This design was run with modified .lib files in place of the original ASAP7 PDK's. Gate delays, capacitances and power were changed (see the excerpt below), so these are not the results of the original ASAP7. The PDK's .lef, .gds and wire RC files are unchanged.

`src/rtl/instr_fetch_if.sv`:
```
// rtl/instr_fetch_if.sv - fetch-stage bus: hazard/redirect inputs, instr_mem port, IF/ID outputs.
interface instr_fetch_if;
  logic        stall;
  logic        branch_taken;
  logic [31:0] branch_target;
  logic [31:0] instruction;
  logic [31:0] addr_from_pc;
  logic [31:0] if_id_pc;
  logic [31:0] if_id_instr;
  logic        if_id_valid;
  logic        halted;
  logic        misalign_err;

  modport master (
    input  stall, branch_taken, branch_target, instruction,
    output addr_from_pc, if_id_pc, if_id_instr, if_id_valid, halted, misalign_err
  );

  modport slave (
    output stall, branch_taken, branch_target, instruction,
    input  addr_from_pc, if_id_pc, if_id_instr, if_id_valid, halted, misalign_err
  );
endinterface

```
`src/rtl/instr_fetch_unit.sv`:
```
// rtl/instr_fetch_unit.sv - RISC-V fetch stage: PC, IF/ID register, stall, redirect, EBREAK halt, misalign trap.
module instr_fetch_unit #(
  parameter logic [31:0] RESET_PC   = 32'h0000_0000,
  parameter logic [31:0] HALT_INSTR = 32'h0010_0073,
  parameter logic [31:0] NOP_INSTR  = 32'h0000_0013
) (
  input  logic          clk,
  input  logic          rst_n,
  instr_fetch_if.master bus
);

  typedef enum logic [1:0] {
    BOOT   = 2'd0,
    RUN    = 2'd1,
    HALTED = 2'd2
  } state_t;

  state_t      state;
  logic [31:0] pc;
  logic [31:0] if_id_pc;
  logic [31:0] if_id_instr;
  logic        if_id_valid;
  logic        halted;
  logic        misalign_err;

  always_ff @(posedge clk or negedge rst_n) begin
    if (!rst_n) begin
      state        <= BOOT;
      pc           <= RESET_PC;
      if_id_pc     <= 32'h0000_0000;
      if_id_instr  <= NOP_INSTR;
      if_id_valid  <= 1'b0;
      halted       <= 1'b0;
      misalign_err <= 1'b0;
    end else begin
      case (state)
        BOOT: begin
          state <= RUN;
        end
        RUN: begin
          if (bus.branch_taken) begin
            // A redirect kills the wrong-path instruction even under stall.
            if_id_valid <= 1'b0;
            if (bus.branch_target[1:0] == 2'b00) begin
              pc          <= bus.branch_target;
              if_id_instr <= NOP_INSTR;
            end else begin
              misalign_err <= 1'b1;
              halted       <= 1'b1;
              state        <= HALTED;
            end
          end else if (!bus.stall) begin
            if_id_pc    <= pc;
            if_id_instr <= bus.instruction;
            if_id_valid <= 1'b1;
            if (bus.instruction == HALT_INSTR) begin
              halted <= 1'b1;
              state  <= HALTED;
            end else begin
              pc <= pc + 32'd4;
            end
          end
        end
        HALTED: begin
          // A stalled EBREAK stays visible in IF/ID until decode accepts it.
          if (!bus.stall) begin
            if_id_valid <= 1'b0;
          end
        end
        default: begin
          state <= BOOT;
        end
      endcase
    end
  end

  assign bus.addr_from_pc = pc;
  assign bus.if_id_pc     = if_id_pc;
  assign bus.if_id_instr  = if_id_instr;
  assign bus.if_id_valid  = if_id_valid;
  assign bus.halted       = halted;
  assign bus.misalign_err = misalign_err;

endmodule

```
`src/flat_wrapper.sv`:
```
// flat-port wrapper written by rule: the top's interface ports become plain ports
module instr_fetch_unit_flat 
#(
  parameter logic [31:0] RESET_PC   = 32'h0000_0000,
  parameter logic [31:0] HALT_INSTR = 32'h0010_0073,
  parameter logic [31:0] NOP_INSTR  = 32'h0000_0013
)
  (clk, rst_n, bus_stall, bus_branch_taken, bus_branch_target, bus_instruction, bus_addr_from_pc, bus_if_id_pc, bus_if_id_instr, bus_if_id_valid, bus_halted, bus_misalign_err);
  instr_fetch_if bus_i ();
  input  logic clk;
  input  logic rst_n;
  input wire logic [$bits(bus_i.stall)-1:0] bus_stall;
  input wire logic [$bits(bus_i.branch_taken)-1:0] bus_branch_taken;
  input wire logic [$bits(bus_i.branch_target)-1:0] bus_branch_target;
  input wire logic [$bits(bus_i.instruction)-1:0] bus_instruction;
  output wire logic [$bits(bus_i.addr_from_pc)-1:0] bus_addr_from_pc;
  output wire logic [$bits(bus_i.if_id_pc)-1:0] bus_if_id_pc;
  output wire logic [$bits(bus_i.if_id_instr)-1:0] bus_if_id_instr;
  output wire logic [$bits(bus_i.if_id_valid)-1:0] bus_if_id_valid;
  output wire logic [$bits(bus_i.halted)-1:0] bus_halted;
  output wire logic [$bits(bus_i.misalign_err)-1:0] bus_misalign_err;
  assign bus_i.stall = bus_stall;
  assign bus_i.branch_taken = bus_branch_taken;
  assign bus_i.branch_target = bus_branch_target;
  assign bus_i.instruction = bus_instruction;
  assign bus_addr_from_pc = bus_i.addr_from_pc;
  assign bus_if_id_pc = bus_i.if_id_pc;
  assign bus_if_id_instr = bus_i.if_id_instr;
  assign bus_if_id_valid = bus_i.if_id_valid;
  assign bus_halted = bus_i.halted;
  assign bus_misalign_err = bus_i.misalign_err;
  instr_fetch_unit #(.RESET_PC(RESET_PC), .HALT_INSTR(HALT_INSTR), .NOP_INSTR(NOP_INSTR)) u_core (.clk(clk), .rst_n(rst_n), .bus(bus_i));
endmodule
```
`config.mk`:
```
export PLATFORM = asap7
export DESIGN_NAME = instr_fetch_unit_flat
export DESIGN_NICKNAME = d
export VERILOG_FILES = /design/src/rtl/instr_fetch_if.sv /design/src/rtl/instr_fetch_unit.sv /design/src/flat_wrapper.sv
export SDC_FILE = /design/constraint.sdc
export NUM_CORES = 1
export LEC_CHECK = 0
export BC_NLDM_LIB_FILES = /design/modified/asap7sc7p5t_AO_RVT_FF_nldm_211120.lib /design/modified/asap7sc7p5t_INVBUF_RVT_FF_nldm_220122.lib /design/modified/asap7sc7p5t_OA_RVT_FF_nldm_211120.lib /design/modified/asap7sc7p5t_SIMPLE_RVT_FF_nldm_211120.lib /design/modified/asap7sc7p5t_SEQ_RVT_FF_nldm_220123.lib
export BUFFER_PORTS_ARGS = -buffer_cell BUFx2_ASAP7_75t_R
export CAP_MARGIN = 20
export CORE_MARGIN = 1.2
export CORE_UTILIZATION = 54
export CORNER = BC
export CTS_CLUSTER_SIZE = 8
export DETAILED_ROUTE_END_ITERATION = 10
export GPL_TIMING_DRIVEN = 1
export PLACE_DENSITY_LB_ADDON = 0.2
export SLEW_MARGIN = 20
export SYNTH_ARGS = -nofsm -noshare
export SYNTH_HDL_FRONTEND = slang
export SYNTH_SLANG_ARGS = --single-unit
```
`constraint.sdc`:
```
# times in ps, capacitances in fF
create_clock -name clk -period 260 [get_ports clk]
set_input_delay 26 -clock clk [delete_from_list [all_inputs] [get_ports clk]]
set_output_delay 26 -clock clk [all_outputs]
set_load 2 [all_outputs]
```
`asap7_excerpts/config.mk`:
```
# Some lines of asap7/config.mk
# The design's config.mk overrides what is set with ?=.
export DONT_USE_CELLS          = *x1p*_ASAP7* *xp*_ASAP7*
export DONT_USE_CELLS          += SDF* ICG*
export IO_PLACER_H             ?= M4
export IO_PLACER_V             ?= M5
export PLACE_DENSITY ?= 0.60
export MIN_ROUTING_LAYER       ?= M2
export MIN_CLK_ROUTING_LAYER   ?= M4
export MAX_ROUTING_LAYER       ?= M7
```
`asap7_excerpts/tech.lef`:
```
# Some lines of asap7/lef/asap7_tech_1x_201209.lef
LAYER M2
  TYPE ROUTING ;
  DIRECTION HORIZONTAL ;
  WIDTH 0.018 ;
  PITCH 0.045 0.036 ;
END M2
LAYER M3
  TYPE ROUTING ;
  DIRECTION VERTICAL ;
  PITCH 0.036 ;
  WIDTH 0.018 ;
END M3
LAYER M4
  TYPE ROUTING ;
  DIRECTION HORIZONTAL ;
  PITCH 0.048 ;
  WIDTH 0.024 ;
END M4
LAYER M5
  TYPE ROUTING ;
  DIRECTION VERTICAL ;
  PITCH 0.048 ;
  WIDTH 0.024 ;
END M5
LAYER M6
  TYPE ROUTING ;
  DIRECTION HORIZONTAL ;
  PITCH 0.064 ;
  WIDTH 0.032 ;
END M6
LAYER M7
  TYPE ROUTING ;
  DIRECTION VERTICAL ;
  PITCH 0.064 ;
  WIDTH 0.032 ;
  TYPE ROUTING ;
  DIRECTION VERTICAL ;
END M7
# Some lines of asap7/lef/asap7sc7p5t_28_R_1x_220121a.lef
SITE asap7sc7p5t
  CLASS CORE ;
  SIZE 0.054 BY 0.270 ;
END asap7sc7p5t
```
`asap7_excerpts/setRC.tcl`:
```
# Some lines of asap7/setRC.tcl
# Resistance in kohm and capacitance in fF, per um of wire. Final timing uses extracted values instead.
set_layer_rc -layer M2 -resistance 4.62311E-02 -capacitance 1.84542E-01
set_layer_rc -layer M3 -resistance 3.63251E-02 -capacitance 1.53955E-01
set_layer_rc -layer M4 -resistance 2.03083E-02 -capacitance 1.89434E-01
set_layer_rc -layer M5 -resistance 1.93005E-02 -capacitance 1.71593E-01
set_layer_rc -layer M6 -resistance 1.18619E-02 -capacitance 1.76146E-01
set_layer_rc -layer M7 -resistance 1.25311E-02 -capacitance 1.47030E-01
set_wire_rc -signal -resistance 3.23151E-02 -capacitance 1.73323E-01
set_wire_rc -clock -resistance 5.13971E-02 -capacitance 1.44549E-01
```
`asap7_excerpts/modified/cells.lib`:
```
/* Modified .lib (not the original ASAP7 values) */
/* Excerpt of the modified library that the flow read. It holds, for a selection of cell families,
   the type with the most instances after synthesis of the first run. It also covers part of the
   worst setup path after layout of the first run. Delay tables are given for some arcs of that
   path, cut to the rows and columns near its slews and loads. Of an arc's conditions, only those
   that set its delay on the path are kept. The other tables are samples, cut to their first index
   points. Units and nominal conditions, the same in each file, are given once. Other cells,
   attributes and tables are omitted. */
/* /design/modified/asap7sc7p5t_AO_RVT_FF_nldm_211120.lib (modified) */
library (asap7sc7p5t_AO_RVT_FF_nldm_211120) {
  delay_model : table_lookup;
  capacitive_load_unit (1,ff);
  leakage_power_unit : "1pW";
  time_unit : "1ps";
  voltage_unit : "1V";
  nom_voltage : 0.77;
  lu_table_template (delay_template_7x7_x1) {
    variable_1 : input_net_transition;
    variable_2 : total_output_net_capacitance;
  }
  power_lut_template (power_template_7x7_x1) {
    variable_1 : input_transition_time;
    variable_2 : total_output_net_capacitance;
  }
  cell (AO22x1_ASAP7_75t_R) {
    area : 0.13122;
    leakage_power () {
      value : 42.4078;
    }
    pin (Y) {
      direction : output;
      function : "(A1 * A2) + (B1 * B2)";
      max_capacitance : 46.08;
      internal_power () {
        related_pin : "B2";
        when : "(!A1 * !A2 * B1)";
        rise_power (power_template_7x7_x1) {
          index_1 ("5, 10");
          index_2 ("0.72, 1.44, 2.88");
          values ( \
            "0.0746221, 0.0776733, 0.0809839", \
            "0.0720902, 0.0749635, 0.078314" \
          );
        }
      }
    }
    pin (A1) {
      direction : input;
      capacitance : 0.357004;
      rise_capacitance : 0.357004;
      fall_capacitance : 0.356803;
    }
    pin (A2) {
      direction : input;
      capacitance : 0.38794;
      rise_capacitance : 0.383177;
      fall_capacitance : 0.38794;
    }
    pin (B1) {
      direction : input;
      capacitance : 0.377958;
      rise_capacitance : 0.377958;
      fall_capacitance : 0.373493;
    }
    pin (B2) {
      direction : input;
      capacitance : 0.400871;
      rise_capacitance : 0.400871;
      fall_capacitance : 0.400375;
    }
  }
  cell (AOI22x1_ASAP7_75t_R) {
    area : 0.1458;
    pin (Y) {
      direction : output;
      function : "(!A1 * !B1) + (!A1 * !B2) + (!A2 * !B1) + (!A2 * !B2)";
      max_capacitance : 46.08;
      timing () {
        related_pin : "A2";
        timing_sense : negative_unate;
        timing_type : combinational;
        when : "(A1 * !B1 * B2)";
        cell_rise (delay_template_7x7_x1) {
          index_1 ("5, 10, 20");
          index_2 ("0.72, 1.44");
          values ( \
            "7.6901, 9.48888", \
            "9.05637, 10.7559", \
            "11.3292, 13.4832" \
          );
        }
      }
    }
    pin (A1) {
      direction : input;
      capacitance : 1.03106;
      rise_capacitance : 1.03106;
      fall_capacitance : 1.01645;
    }
    pin (A2) {
      direction : input;
      capacitance : 1.14807;
      rise_capacitance : 1.14807;
      fall_capacitance : 1.1477;
    }
    pin (B1) {
      direction : input;
      capacitance : 0.948743;
      rise_capacitance : 0.948116;
      fall_capacitance : 0.948743;
    }
    pin (B2) {
      direction : input;
      capacitance : 1.07376;
      rise_capacitance : 1.0612;
      fall_capacitance : 1.07376;
    }
  }
}
/* /design/modified/asap7sc7p5t_INVBUF_RVT_FF_nldm_220122.lib (modified) */
library (asap7sc7p5t_INVBUF_RVT_FF_nldm_211120) {
  lu_table_template (delay_template_7x7_x1) {
    variable_1 : input_net_transition;
    variable_2 : total_output_net_capacitance;
  }
  power_lut_template (power_template_7x7_x1) {
    variable_1 : input_transition_time;
    variable_2 : total_output_net_capacitance;
  }
  cell (BUFx2_ASAP7_75t_R) {
    area : 0.0729;
    leakage_power () {
      value : 69.5829;
    }
    pin (Y) {
      direction : output;
      function : "A";
      max_capacitance : 92.16;
    }
    pin (A) {
      direction : input;
      capacitance : 0.496256;
      rise_capacitance : 0.496256;
      fall_capacitance : 0.495967;
    }
  }
  cell (BUFx3_ASAP7_75t_R) {
    area : 0.08748;
    pin (Y) {
      direction : output;
      function : "A";
      max_capacitance : 92.16;
      timing () {
        related_pin : "A";
        timing_sense : positive_unate;
        timing_type : combinational;
        cell_fall (delay_template_7x7_x1) {
          index_1 ("10, 20, 40");
          index_2 ("5.76, 11.52, 23.04");
          values ( \
            "13.0395, 16.4952, 23.0399", \
            "15.2611, 18.726, 25.2655", \
            "18.7406, 22.2737, 28.8442" \
          );
        }
      }
    }
    pin (A) {
      direction : input;
      capacitance : 0.596421;
      rise_capacitance : 0.596295;
      fall_capacitance : 0.596421;
    }
  }
  cell (INVx1_ASAP7_75t_R) {
    area : 0.04374;
    leakage_power () {
      value : 31.3116;
    }
    pin (Y) {
      direction : output;
      function : "!A";
      max_capacitance : 46.08;
      timing () {
        related_pin : "A";
        timing_sense : negative_unate;
        timing_type : combinational;
        cell_rise (delay_template_7x7_x1) {
          index_1 ("5, 10");
          index_2 ("0.72, 1.44");
          values ( \
            "3.1918, 4.40543", \
            "4.1001, 5.43889" \
          );
        }
      }
      internal_power () {
        related_pin : "A";
        rise_power (power_template_7x7_x1) {
          index_1 ("5, 10, 20");
          index_2 ("0.72, 1.44");
          values ( \
            "0.106158, 0.109332", \
            "0.102211, 0.104122", \
            "0.10359, 0.104336" \
          );
        }
      }
    }
    pin (A) {
      direction : input;
      capacitance : 0.533298;
      rise_capacitance : 0.533269;
      fall_capacitance : 0.533298;
    }
  }
}
/* /design/modified/asap7sc7p5t_OA_RVT_FF_nldm_211120.lib (modified) */
library (asap7sc7p5t_OA_RVT_FF_nldm_211120) {
  lu_table_template (delay_template_7x7_x1) {
    variable_1 : input_net_transition;
    variable_2 : total_output_net_capacitance;
  }
  cell (OA21x2_ASAP7_75t_R) {
    area : 0.10206;
    leakage_power () {
      value : 87.6108;
    }
    pin (Y) {
      direction : output;
      function : "(A1 * B) + (A2 * B)";
      max_capacitance : 92.16;
      timing () {
        related_pin : "A1";
        timing_sense : positive_unate;
        timing_type : combinational;
        cell_rise (delay_template_7x7_x1) {
          index_1 ("5, 10, 20");
          index_2 ("1.44, 2.88, 5.76");
          values ( \
            "15.6223, 18.15, 22.4796", \
            "17.0821, 19.6103, 23.9366", \
            "19.8808, 22.383, 26.7005" \
          );
        }
      }
    }
    pin (A1) {
      direction : input;
      capacitance : 0.43285;
      rise_capacitance : 0.427084;
      fall_capacitance : 0.43285;
    }
    pin (A2) {
      direction : input;
      capacitance : 0.453943;
      rise_capacitance : 0.453943;
      fall_capacitance : 0.453895;
    }
    pin (B) {
      direction : input;
      capacitance : 0.445425;
      rise_capacitance : 0.445425;
      fall_capacitance : 0.440476;
    }
  }
}
/* /design/modified/asap7sc7p5t_SIMPLE_RVT_FF_nldm_211120.lib (modified) */
library (asap7sc7p5t_SIMPLE_RVT_FF_nldm_250407) {
  lu_table_template (delay_template_7x7) {
    variable_1 : input_net_transition;
    variable_2 : total_output_net_capacitance;
  }
  cell (AND2x2_ASAP7_75t_R) {
    area : 0.08748;
    cell_leakage_power : 104.184;
    leakage_power () {
      value : 104.184;
    }
    pin (Y) {
      direction : output;
      function : "(A * B)";
      max_capacitance : 92.16;
      timing () {
        related_pin : "A";
        timing_sense : positive_unate;
        timing_type : combinational;
        cell_rise (delay_template_7x7) {
          index_1 ("5, 10, 20");
          index_2 ("1.44, 2.88, 5.76");
          values ( \
            "14.6598, 17.17, 21.5001", \
            "15.6383, 18.1461, 22.4705", \
            "17.3846, 19.9057, 24.2429" \
          );
        }
      }
    }
    pin (A) {
      direction : input;
      capacitance : 0.599459;
      rise_capacitance : 0.599459;
      fall_capacitance : 0.58749;
    }
    pin (B) {
      direction : input;
      capacitance : 0.611632;
      rise_capacitance : 0.610707;
      fall_capacitance : 0.611632;
    }
  }
  cell (NAND2x1_ASAP7_75t_R) {
    area : 0.08748;
    cell_leakage_power : 59.1485;
    leakage_power () {
      value : 59.1485;
    }
    pin (Y) {
      direction : output;
      function : "(!A) + (!B)";
      max_capacitance : 46.08;
      timing () {
        related_pin : "A";
        timing_sense : negative_unate;
        timing_type : combinational;
        cell_rise (delay_template_7x7) {
          index_1 ("5, 10");
          index_2 ("0.72, 1.44, 2.88");
          values ( \
            "4.49787, 5.65918, 7.91659", \
            "5.44851, 6.61676, 8.88954" \
          );
        }
      }
    }
    pin (A) {
      direction : input;
      capacitance : 0.949502;
      rise_capacitance : 0.949502;
      fall_capacitance : 0.919873;
    }
    pin (B) {
      direction : input;
      capacitance : 0.950884;
      rise_capacitance : 0.949467;
      fall_capacitance : 0.950884;
    }
  }
  cell (NOR2x1_ASAP7_75t_R) {
    area : 0.08748;
    cell_leakage_power : 31.1936;
    leakage_power () {
      value : 31.1936;
    }
    pin (Y) {
      direction : output;
      function : "(!A * !B)";
      max_capacitance : 46.08;
      timing () {
        related_pin : "A";
        timing_sense : negative_unate;
        timing_type : combinational;
        cell_rise (delay_template_7x7) {
          index_1 ("5, 10, 20");
          index_2 ("0.72, 1.44, 2.88");
          values ( \
            "3.91273, 5.00209, 7.13275", \
            "4.61554, 5.73967, 7.88099", \
            "5.52098, 6.86126, 9.24061" \
          );
        }
      }
    }
    pin (A) {
      direction : input;
      capacitance : 0.926024;
      rise_capacitance : 0.894838;
      fall_capacitance : 0.926024;
    }
    pin (B) {
      direction : input;
      capacitance : 0.938561;
      rise_capacitance : 0.938561;
      fall_capacitance : 0.936895;
    }
  }
  cell (OR3x1_ASAP7_75t_R) {
    area : 0.08748;
    cell_leakage_power : 94.6487;
    leakage_power () {
      value : 94.6487;
    }
    pin (Y) {
      direction : output;
      function : "(A) + (B) + (C)";
      max_capacitance : 46.08;
      timing () {
        related_pin : "C";
        timing_sense : positive_unate;
        timing_type : combinational;
        cell_fall (delay_template_7x7) {
          index_1 ("10, 20, 40");
          index_2 ("2.88, 5.76");
          values ( \
            "28.0059, 35.5402", \
            "29.7327, 37.2735", \
            "32.5463, 40.1936" \
          );
        }
      }
    }
    pin (A) {
      direction : input;
      capacitance : 0.457587;
      rise_capacitance : 0.457587;
      fall_capacitance : 0.456727;
    }
    pin (B) {
      direction : input;
      capacitance : 0.429231;
      rise_capacitance : 0.421022;
      fall_capacitance : 0.429231;
    }
    pin (C) {
      direction : input;
      capacitance : 0.452388;
      rise_capacitance : 0.443214;
      fall_capacitance : 0.452388;
    }
  }
  cell (TIEHIx1_ASAP7_75t_R) {
    area : 0.04374;
    cell_leakage_power : 0.553501;
    leakage_power () {
      value : 0.553501;
    }
    pin (H) {
      direction : output;
      function : "1";
    }
  }
}
/* /design/modified/asap7sc7p5t_SEQ_RVT_FF_nldm_220123.lib (modified) */
library (asap7sc7p5t_SEQ_RVT_FF_nldm_220123) {
  lu_table_template (delay_template_7x7) {
    variable_1 : input_net_transition;
    variable_2 : total_output_net_capacitance;
  }
  power_lut_template (passive_power_template_7x1) {
    variable_1 : input_transition_time;
  }
  cell (DFFASRHQNx1_ASAP7_75t_R) {
    area : 0.37908;
    leakage_power () {
      value : 131.563;
    }
    pin (QN) {
      direction : output;
      function : "IQN";
      max_capacitance : 46.08;
      timing () {
        related_pin : "CLK";
        timing_sense : non_unate;
        timing_type : rising_edge;
        cell_fall (delay_template_7x7) {
          index_1 ("5, 10, 20");
          index_2 ("2.88, 5.76, 11.52");
          values ( \
            "42.5485, 51.3148, 65.4524", \
            "43.948, 52.7117, 66.8487", \
            "46.5002, 55.2643, 69.3989" \
          );
        }
      }
    }
    pin (CLK) {
      direction : input;
      capacitance : 0.49812;
      rise_capacitance : 0.49812;
      fall_capacitance : 0.497928;
      internal_power () {
        when : "(!D * !RESETN * !SETN * !QN)";
        rise_power (passive_power_template_7x1) {
          index_1 ("5, 10");
          values ( \
            "0.237495, 0.234059" \
          );
        }
      }
    }
    pin (D) {
      direction : input;
      capacitance : 0.617195;
      rise_capacitance : 0.617195;
      fall_capacitance : 0.614306;
    }
    pin (RESETN) {
      direction : input;
      capacitance : 0.79488;
      rise_capacitance : 0.79488;
      fall_capacitance : 0.7923;
    }
    pin (SETN) {
      direction : input;
      capacitance : 1.15282;
      rise_capacitance : 1.15049;
      fall_capacitance : 1.15282;
    }
    ff (IQN,IQNN) {
      clear : "!SETN";
      clocked_on : "CLK";
      next_state : "!D";
      preset : "!RESETN";
    }
  }
}
```
The following results are with the modified .lib, not the original.
# Word-level counts from Yosys, hierarchy flattened
# Index checks and enable logic that the tools add are counted.
# op_classes
n_eq_ne	11
n_mux	20
n_reduce_logical	11
n_bitwise	4
add_sub_neg	1
# op_table
operator	count
32-bit two-way mux	7
32-bit by 3-bit adder with 32-bit output, second input constant	1
32-bit by 21-bit equality test with 1-bit output, second input constant	1
3-bit AND reduction	4
4-bit AND reduction	3
2-bit two-way mux	4
1-bit two-way mux	7
2-bit != test, second input constant	3
3-bit != test, second input constant	2
2-bit one-hot mux with 3 select lines	1
2-bit logical NOT	2
2-bit by 1-bit != test with 1-bit output, second input constant	2
1-bit inverter	4
2-bit nonzero test	2
3-bit by 2-bit != test with 1-bit output, second input constant	1
2-bit by 1-bit equality test with 1-bit output, second input constant	1
2-bit equality test, second input constant	1
1-bit one-hot mux with 2 select lines	1
# word_totals
inputBits	68
out_inout_bits	99
reg_bits	101
elab_cells	54

# Logic depth before layout (Yosys ltp)
# Gate-level depths: netlist of the first run.
# depth
word_depth	5
depth_mapped	10
mapped_depth_nobuf	6

# Worst setup path before layout of the first run
# Ideal clock, no wire load.
# synth_path
path_type	reg2reg
startpoint	reg u_core.pc[3], in the netlist u_core.bus.addr_from_pc[3]
endpoint	reg u_core.pc[26], in the netlist u_core.bus.addr_from_pc[26]
path_stages_with_launch	7
slack_ps	54.0
required_time_ps	246.3
n_path_buf	1
synth_period_minus_slack_ps	206.0
arrival_time_ps	192.2
setup_ps	13.7
cell_sequence	DFFASRHQNx1 > OR4x1 > BUFx3 > OR4x1 > OR3x1 > OR5x1 > AOI22x1
# synth_between
elab_chain_cells	4
# synth_lines
element	line_no	text
start, declared	instr_fetch_unit.sv:19	logic [31:0] pc;
start signal, assigned	instr_fetch_unit.sv:45	pc <= bus.branch_target;
start signal, assigned	instr_fetch_unit.sv:60	pc <= pc + 32'd4;
32-bit by 3-bit adder with 32-bit output	instr_fetch_unit.sv:60	
32-bit two-way mux	instr_fetch_unit.sv:56	if (bus.instruction == HALT_INSTR) begin
32-bit two-way mux	instr_fetch_unit.sv:52	end else if (!bus.stall) begin
32-bit two-way mux	instr_fetch_unit.sv:41	if (bus.branch_taken) begin
# Every way passes these cells. The select of a mux whose other input is x is not followed.
# A chain may end at the register's enable or synchronous reset.

# Worst setup path after layout of the first run
# Ends and elaborated chain as after synthesis.

# The excerpt's cells in the synthesized netlist of the first run
# synth_cell_usage
lib_cell	count	total_area_um2
INVx1	113	4.943
DFFASRHQNx1	101	38.287
OA21x2	45	4.593
AO22x1	40	5.249
NAND2x1	40	3.499
BUFx2	34	2.479
OR3x1	33	2.887
AOI22x1	18	2.624
AND2x2	18	1.575
NOR2x1	7	0.612
BUFx3	2	0.175
TIEHIx1	1	0.044
other types (16)	101	11.037
all cells	553	78.003

# Worst setup path after layout of the first run, arc by arc
# With extracted wires. A load is pins plus wire; the timer also models wire resistance, so a delay can differ from the table's value at that load.
# layout_launch
path_type	reg2reg
launch_clk_at_ps	33.4
# layout_arcs
lib_cell	pins	edge_in_out	input_wire_delay_ps	in_slew_ps	load_cap_fF	arc_delay_ps
DFFASRHQNx1	CLK -> QN	rise -> fall	0.0	15.4	4.88	51.1
OR4x1	B -> Y	fall -> fall	0.5	35.3	0.82	30.8
BUFx3	A -> Y	fall -> fall	0.1	11.0	5.78	12.6
OR4x1	A -> Y	fall -> fall	1.5	10.9	5.21	37.4
OR3x1	C -> Y	fall -> fall	0.4	34.2	3.28	32.6
OR5x1	E -> Y	fall -> fall	0.2	22.5	1.31	37.4
AOI22x1	A2 -> Y	fall -> rise	0.1	15.2	0.73	10.3
# layout_capture
arrival_time_ps	248.5
required_time_ps	281.1
slack_ps	32.7

The following results are with the modified .lib, not the original.
==> out/summary.txt, run 1 <==
Synth area leader = DFFASRHQNx1
post-CTS setup buffer count = 0
Place WS = 38.6 ps
io pins = 167
Final nets = 898
Initial Utilization = 56.3%
clock sink count = 101
DRC violations left = 0
Comb pwr share = 17.3%
#FFs+latches synth = 101
Min Hold Slack = 0.0263 ps
GP Congestion = 0.585
CP Capture Type = register
clock latency on the worst-skew pair = 35 ps
post-DP HPWL = 1410 um
Final Hold Fails = 0
Final Non-Filler Cells = 920
clock power share = 41.4%
antenna-violating nets left = 0
gr usage total = 10.9%
Multi-input gate area = 31.9 um2
Slew @ Worst Pin = 131 ps
Row Count = 43
pwr dens = 6880 mW/mm2
Worst slew margin = 59.0%
DR vias = 6307
DRT Pass-1 Iters = 4
Routed WL = 1920 um
setup TNS = 0 ps
final setup vio count = 0
top-area cell type share of the netlist area = 49.1%
Sequential Area = 38.3 um2
Hold Path Class = primary input to async pin
unrepaired setup endpoints after global routing = false
DRT iter0 DRCs = 177
Clock Tree Buf Depth = 2
Seq/Total Area, Yosys = 49.1%
Yosys cell types = 28
first-pass GRT wire length = 2950 um
final worst slack = 32.7 ps
CTS tree = done
largest net degree at the start of global routing = 57
Die Y = 14.4 um
RR Startpoint = u_core.bus.addr_from_pc[3]
outcome = complete, no violations
CP Data Arrival Time = 248 ps
core area = 139 um2
total power = 0.000682 W
Flop pwr share = 41.3%
worst setup path category = register to register
Net Sw Power = 0.000283 W
Synth warnings = 1
clock root buffer = BUFx4
layout cell share with drive strength beyond 1 = 35.9%
Post-Synthesis Cells = 553
Antenna diodes = 0
Worst Path Required = 281 ps
layout filler cell count = 768
Layout Area Growth over Synthesis = 26.9%
fin. max-slew vios = 0
clock period minus worst slack = 227 ps
clock transition at the registers of the reported paths = 16 ps
Critical Path Source = u_core.bus.addr_from_pc[3]
Max Cap Viol = 0
leakage power = 40.9 nW
startpoint types = register
Reg2Reg Setup Slack = 33 ps
most common cell after layout, fill and taps aside = BUFx2
die span in x = 14.4 um
fmax = 4.40 GHz
DR vias/cell = 6.86
mean area per synthesized cell = 0.141 um2
Pint = 0.000399 W
placed cell count = 879
vias in the first global route = 5886
Clock Skew = 2.73 ps
Critical Path Fanout Max = 8
drt wl/cell = 2.09 um
synth top area cells = DFFASRHQNx1, AO22x1, INVx1, OA21x2, NAND2x1
CTS Buf Count = 9
CTS H-tree depth = 3
die area = 208 um2
period utilization = 87.4%
Net Sw Frac = 41.5%
Post-Syn Area = 78.0 um2
commonest cells after routing, fill and taps aside = BUFx2, INVx1, DFFASRHQNx1, TIEHIx1, OA21x2
I/O Buffers = 166
Peak supply drop = 3.48 mV
cts repair resizes = 0
gr ovfl total = 0
==> power by group through the flow <==
stage	clock network [W]	registers, W	logic, W
after CTS	0.000286	0.000281	0.000113
after global routing	0.000302	0.000282	0.000125
final	0.000282	0.000282	0.000118
after global placement	0	0.000288	0.000107
after floorplan	0	0.000285	0.0000624
after detailed placement	0	0.000288	0.000109
==> synthesized netlist by cell type, drive strengths merged <==
cell,number
AO22,40
OA22,4
AOI22,18
AND3,5
AND4,1
OA21,45
AOI21,4
AO32,4
OR5,3
OR3,33
AO21,17
OAI22,4
OR2,11
NOR3,4
OR4,23
AND2,18
DFFASRHQN,101
OA211,1
TIEHI,1
NOR2,7
BUF,37
OAI21,17
NAND2,40
INV,113
OA31,1
AO221,1
==> stage by stage <==
step                cell area (um2)  utilization [%]
finish                         99.0             71.5
global route                   99.0             71.5
CTS                            98.1             70.8
detailed placement             95.2             68.7
global placement               95.2             68.7
floorplan                      82.4                -
==> metal layers <==
layer	track usage (%)	routed length [um]
M2	24.7	651
M3	21.3	931
M4	3.04	225
M5	4.68	109
M6	0	0
M7	0	0
==> cells by family after synthesis <==
group           Yosys count  share of synthesized area [%]
simple gates            145                           17.2
buf+inv                 150                           9.93
flops                   101                           49.1
other cells               1                         0.0561
compound gates          156                           23.7
==> critical path, cell delays in order (launching register included) <==
cell and delay (ps):
DFFASRHQNx1 51, OR4x1 31, BUFx3 13, OR4x1 37, OR3x1 33, OR5x1 37
AOI22x1 10
==> area by class of cell <==
class / instances / area share, %
well taps: 86 / 2.53
inverters: 113 / 4.99
clock buffers: 10 / 1.00
tie cells: 101 / 4.46
clock inverters: 5 / 0.913
flip-flops and latches: 101 / 38.7
repair buffers: 203 / 15.2
multi-input cells: 301 / 32.3
==> flip-flops by register name, summed over array words and instances, names as in the netlist <==
register and count:
u_core.bus.addr_from_pc 32, u_core.bus.if_id_instr 32, u_core.bus.if_id_pc 32, u_core.state 2, u_core.bus.halted 1, u_core.bus.if_id_valid 1
u_core.bus.misalign_err 1
==> worst paths after layout <==
path	endpoint	cells past startpoint
max	u_core.bus.addr_from_pc[26]	6
min	u_core.bus.if_id_pc[19]	1
max reg2reg	u_core.bus.addr_from_pc[26]	6
min reg2reg	u_core.bus.halted	1
max in group asynchronous	u_core.bus.if_id_instr[8]	2
min in group clk	u_core.bus.if_id_instr[11]	2
==> what timing repair did <==
| item | in CTS | in global routing |
|---|---|---|
| hold buffers | 14 | 12 |
| endpoints found under the setup margin | 0 | 0 |
| endpoints found under the hold margin | 14 | 12 |
(Power assumes the default switching activity.)
==> run 2, diff against run 1 <==
BUFFER_PORTS_ARGS = -buffer_cell BUFx3_ASAP7_75t_R   (was -buffer_cell BUFx2_ASAP7_75t_R)
The following results are with the modified .lib, not the original.
==> run 2 against run 1 <==
  * Final cell count grew 1.6%
  * Via count up 1.5%
  * Register-to-register slack improved by 5 ps
  * Global-route usage grew 0.16 points
  * Clock skew up 0.56 ps
  * Hold slack gained 1.1 ps
  * Setup slack better by 4.6 ps
  * Wire length increased by 0.21%
  * Fmax up 2.1%
  * Cell area grew 3.5%
  * Critical path type unchanged
  * Largest power group is now the clock network
  * Highest routed layer unchanged
==> out/summary.txt, run 2 (synthesis gave the netlist of run 1 again) <==
outcome = complete, no violations
vias in the first global route = 6040
clock sink count = 101
clock root buffer = BUFx4
Layout Area Growth over Synthesis = 31.4%
io pins = 167
post-CTS setup buffer count = 0
worst setup path category = register to register
fin. max-slew vios = 0
cts repair resizes = 0
CP Data Arrival Time = 244 ps
final setup vio count = 0
most common cell after layout, fill and taps aside = BUFx3
Worst slew margin = 68.1%
Worst Path Required = 282 ps
Cell Area, Placed = 97.8 um2
Hold Path Class = primary input to register
I/O Buffers = 166
Slew @ Worst Pin = 102 ps
post-layout instance area = 102 um2
leakage power = 45.6 nW
CTS tree = done
Min Hold Slack = 1.10 ps
core area = 139 um2
# hold bufs at CTS = 30
gr ovfl total = 0
CTS Buf Count = 9
Peak supply drop = 3.71 mV
startpoint types = register
DRC violations left = 0
Net Sw Power = 0.000295 W
Pint = 0.000411 W
CTS H-tree depth = 3
post-DP HPWL = 1390 um
DR vias/cell = 6.84
Clock Tree Buf Depth = 2
DRT Pass-1 Iters = 4
gr usage total = 11.1%
GP Congestion = 0.593
clock power share = 41.4%
layout cell share with drive strength beyond 1 = 37.0%
commonest cells after routing, fill and taps aside = BUFx3, INVx1, DFFASRHQNx1, TIEHIx1, OA21x2
DR vias = 6400
die area = 208 um2
Net Sw Frac = 41.7%
Flop pwr share = 39.9%
Initial Utilization = 56.3%
Final nets = 912
largest net degree at the start of global routing = 68
clock latency on the worst-skew pair = 35 ps
Critical Path Fanout Max = 8
pwr dens = 6890 mW/mm2
unrepaired setup endpoints after global routing = false
fmax = 4.49 GHz
die span in x = 14.4 um
clock transition at the registers of the reported paths = 16 ps
CP Capture Type = register
setup TNS = 0 ps
DRT iter0 DRCs = 128
clock period minus worst slack = 223 ps
Clock Skew = 3.29 ps
Die Y = 14.4 um
first-pass GRT wire length = 3010 um
Antenna diodes = 0
Routed WL = 1920 um
drt wl/cell = 2.06 um
Final Hold Fails = 0
Comb pwr share = 18.7%
total power = 0.000706 W
period utilization = 85.7%
Max Cap Viol = 0
antenna-violating nets left = 0
Row Count = 43
run 2: stage by stage:
stage          std cells  setup slack, ps  util [%]
6_report             935             37.3      74.0
5_1_grt              935             32.1      74.0
4_1_cts              925             39.6      73.5
3_5_place_dp         879             42.5      70.6
3_3_place_gp         879             44.9      70.6
2_1_floorplan        653             54.0         -
run 2: critical path, stage by stage (launching register included):
cell         delay [ps]
DFFASRHQNx1          49
OR4x1                29
BUFx3                13
OR4x1                36
OR3x1                33
OR5x1                37
AOI22x1              10
run 2: area by class of cell:
| class | count | area, um2 |
|---|---|---|
| tie cells | 101 | 4.42 |
| clock inverters | 7 | 0.904 |
| inverters | 113 | 4.94 |
| repair buffers | 217 | 18.6 |
| multi-input cells | 301 | 31.9 |
| well taps | 86 | 2.51 |
| clock buffers | 9 | 0.919 |
| fillers | 721 | 36.1 |
| flip-flops and latches | 101 | 38.3 |
run 2: routing by layer:
metal  vias up  wire length [um]  track usage [%]
M1        2325                 -                -
M2        3424               647             24.4
M3         536               933             22.0
M4         115               223             3.06
M5           0               117             4.88
M6           0                 0                0
M7           -                 0                0
run 2: power groups by stage:
stage	registers, W	clock network [W]	logic, W
floorplan	0.000285	0	0.0000624
detailed placement	0.000288	0	0.000119
finish	0.000282	0.000293	0.000132
global placement	0.000288	0	0.000117
global route	0.000282	0.000310	0.000139
CTS	0.000281	0.000296	0.000128
run 2: path summary, 6_finish.rpt:
kind	start	endpoint	slack, ps	cells after the start
worst max-delay path	u_core.bus.addr_from_pc[3]	u_core.bus.addr_from_pc[26]	37	6
worst min-delay path	bus_branch_target[23]	u_core.bus.addr_from_pc[23]	1	3
worst max register to register	u_core.bus.addr_from_pc[3]	u_core.bus.addr_from_pc[26]	37	6
worst min register to register	u_core.bus.halted	u_core.bus.halted	33	1
max in group asynchronous	rst_n	u_core.bus.addr_from_pc[31]	192	4
min in group asynchronous	rst_n	u_core.bus.if_id_pc[23]	7	3
==> run 3, diff against run 2 <==
ABC_AREA = 1   (was default)
CORE_UTILIZATION = 56   (was 54)
CTS_BUF_LIST = BUFx16f_ASAP7_75t_R   (was default)
The following results are with the modified .lib, not the original.
==> run 3 against run 2 <==
  * Area after synthesis rose by 24%
  * Register-to-register slack better by 26 ps
  * Core utilization down 3.9 points
  * Via count rose by 5.4%
  * Critical path depth is 2 higher
  * Global-route usage fell by 1.3 points
  * Combinational power rose to 11 times the previous value
  * Setup slack gained 26 ps
  * Clock skew up 0.092 ps
  * Hold slack gained 1.9 ps
  * Clock power is 74% higher
==> out/summary.txt, run 3 <==
Worst Path Required = 273 ps
pwr dens = 24300 mW/mm2
Final nets = 1072
period utilization = 75.6%
I/O Buffers = 166
Seq/Total Area, Yosys = 39.6%
Net Sw Power = 0.00131 W
Routed WL = 1900 um
Slew @ Worst Pin = 125 ps
clock sink count = 101
Row Count = 48
Final Non-Filler Cells = 1105
DR vias/cell = 6.10
DRT Pass-1 Iters = 3
die span in x = 15.5 um
GP Congestion = 0.556
Peak supply drop = 7.68 mV
clock root buffer = BUFx16f
M3 WL = 890 um
Post-Synthesis Cells = 765
R2R depth = 8
hold depth = 3
hold-critical path endpoint = u_core.bus.if_id_instr[31]
RR Startpoint = u_core.state[1]
worst setup path category = register to register
most common cell after layout, fill and taps aside = BUFx3
outcome = complete, no violations
post-CTS setup buffer count = 0
ys async rst share = 100%
Core Util, Final = 70.1%
Final Hold Fails = 0
gr ovfl total = 0
core area = 169 um2
synth top area cells = DFFASRHQNx1, NAND2x1, NOR2x1, INVx1, NAND3x1
Clock Skew = 3.39 ps
most common cell in the netlist = NAND2x1
CTS tree = done
Critical Path Fanout Max = 31
gr usage total = 9.79%
Hold Path Class = primary input to register
crit-path cells = INVx2 > NOR2x2 > OA21x2 > NAND2x2 > INVx3 > NAND2x2 > NOR2x1 > NOR2x1
Clock Tree Buf Depth = 2
post-synthesis xor/xnor area fraction = 0.331%
CP top delay family = simple AND/OR/NAND/NOR gates
worst path bufs/invs = 2
Net Sw Frac = 45.4%
setup TNS = 0 ps
Slowest cell on crit path = DFFASRHQNx1
Max Cap Viol = 0
antenna-violating nets left = 0
layout cell share with drive strength beyond 1 = 21.4%
FF-to-FF End = u_core.bus.addr_from_pc[5]
first-pass GRT wire length = 3100 um
clock period minus worst slack = 197 ps
fmax = 5.09 GHz
largest net degree at the start of global routing = 66
clock latency on the worst-skew pair = 28 ps
main combinational cell family by area after synthesis = simple AND/OR/NAND/NOR gates
fin. max-slew vios = 0
unrepaired setup endpoints after global routing = false
Yosys cell types = 26
Post-Syn Area = 96.8 um2
complex-gate fraction of the synthesized area = 10.7%
simple-gate area share of the yosys netlist = 38.3%
drt wl/cell = 1.72 um
Worst slew margin = 60.8%
CP Capture Type = register
top-area cell type share of the netlist area = 39.6%
Die Y = 15.5 um
Synth area leader = DFFASRHQNx1
DRT iter0 DRCs = 132
clock transition at the registers of the reported paths = 9 ps
DR vias = 6743
Comb pwr share = 50.9%
Synth warnings = 1
vias in the first global route = 6394
placed cell count = 1089
main flop type after synthesis = DFFASRHQNx1
CTS H-tree depth = 3
Antenna diodes = 0
CTS Buf Count = 9
#FFs+latches synth = 101
clock power share = 17.7%
mean area per synthesized cell = 0.126 um2
io pins = 167
Reg2Reg Setup Slack = 63 ps
Pint = 0.00157 W
# hold bufs at CTS = 0
DRT M2 WL = 720 um
cts repair resizes = 0
die area = 242 um2
commonest cells after routing, fill and taps aside = BUFx3, NAND2x1, INVx1, NOR2x1
post-DP HPWL = 1470 um
startpoint types = register
leakage power = 44.6 nW
adder-cell area share of the yosys netlist = 0%
Initial Utilization = 57.1%
CP peak stage delay = 44 ps
final setup vio count = 0
Layout Area Growth over Synthesis = 22.6%
Synth top cells by count = NAND2x1, INVx1, NOR2x1, DFFASRHQNx1, AO21x1
CP Data Arrival Time = 209 ps
WL M4 = 182 um
Flop pwr share = 31.5%
Hold Path Origin = bus_instruction[31]
DRC violations left = 0
Min Hold Slack = 3.00 ps
## run 3: cell count changes after synthesis, moves of 23 or more
cell and change:
AO22x1 -40, NAND3x1 +28, OR3x1 -33, OAI22x1 +25, AO21x1 +23, NOR2x1 +124, OA21x2 -41, INVx1 +39
NAND2x1 +125
## run 3: how the worst max path moves through the flow
stage / start / end / slack (ps) / depth (start not counted)
after floorplan: u_core.state[1] / u_core.bus.addr_from_pc[29] / 124 / 10
final: u_core.state[1] / u_core.bus.addr_from_pc[5] / 63 / 8
after CTS: u_core.state[1] / u_core.bus.addr_from_pc[5] / 65 / 8
after detailed placement: bus_branch_taken / u_core.bus.addr_from_pc[5] / 64 / 8
after global routing: u_core.state[1] / u_core.bus.addr_from_pc[4] / 56 / 8
after global placement: bus_branch_taken / u_core.bus.addr_from_pc[25] / 69 / 8
## run 3: final cells by class
cell class	count	area [um2]
Fill cell	996	50.7
Multi-Input combinational cell	465	47.8
Sequential cell	101	38.3
Timing Repair Buffer	172	15.1
Inverter	154	6.78
Tie cell	101	4.42
Clock buffer	9	2.89
Tap cell	96	2.80
Clock inverter	7	0.598
## run 3: power groups by stage
stage	clock (W)	combinational [W]	sequential, W
after floorplan	0	0.00112	0.000817
after global placement	0	0.00147	0.000910
after detailed placement	0	0.00148	0.000912
after CTS	0.000516	0.00148	0.000908
after global routing	0.000534	0.00155	0.000926
final	0.000509	0.00147	0.000907
## run 3: metrics by stage
| stage | instance area, um2 | power (W) | setup slack (ps) |
|---|---|---|---|
| after CTS | 119 | 0.00291 | 65.4 |
| after detailed placement | 115 | 0.00239 | 64.4 |
| after global placement | 115 | 0.00238 | 69.5 |
| final | 119 | 0.00288 | 63.4 |
| after global routing | 119 | 0.00301 | 55.9 |
| after floorplan | 101 | 0.00194 | 124 |
## run 3: metal layers
| metal | up-vias | global-route usage (%) |
|---|---|---|
| M1 | 2654 | - |
| M7 | - | 0 |
| M3 | 373 | 18.8 |
| M6 | 0 | 0 |
| M4 | 111 | 3.45 |
| M2 | 3601 | 22.5 |
| M5 | 4 | 3.42 |
## run 3: cell families after synthesis
family	Yosys count
XOR/XNOR	2
AO/OA/AOI/OAI	92
other	1
flip-flops	101
AND/OR/NAND/NOR	371
buffers and inverters	198
## run 3: worst min-delay path, stage by stage
cell and delay [ps]:
BUFx3 7, INVx1 3, OAI22x1 5
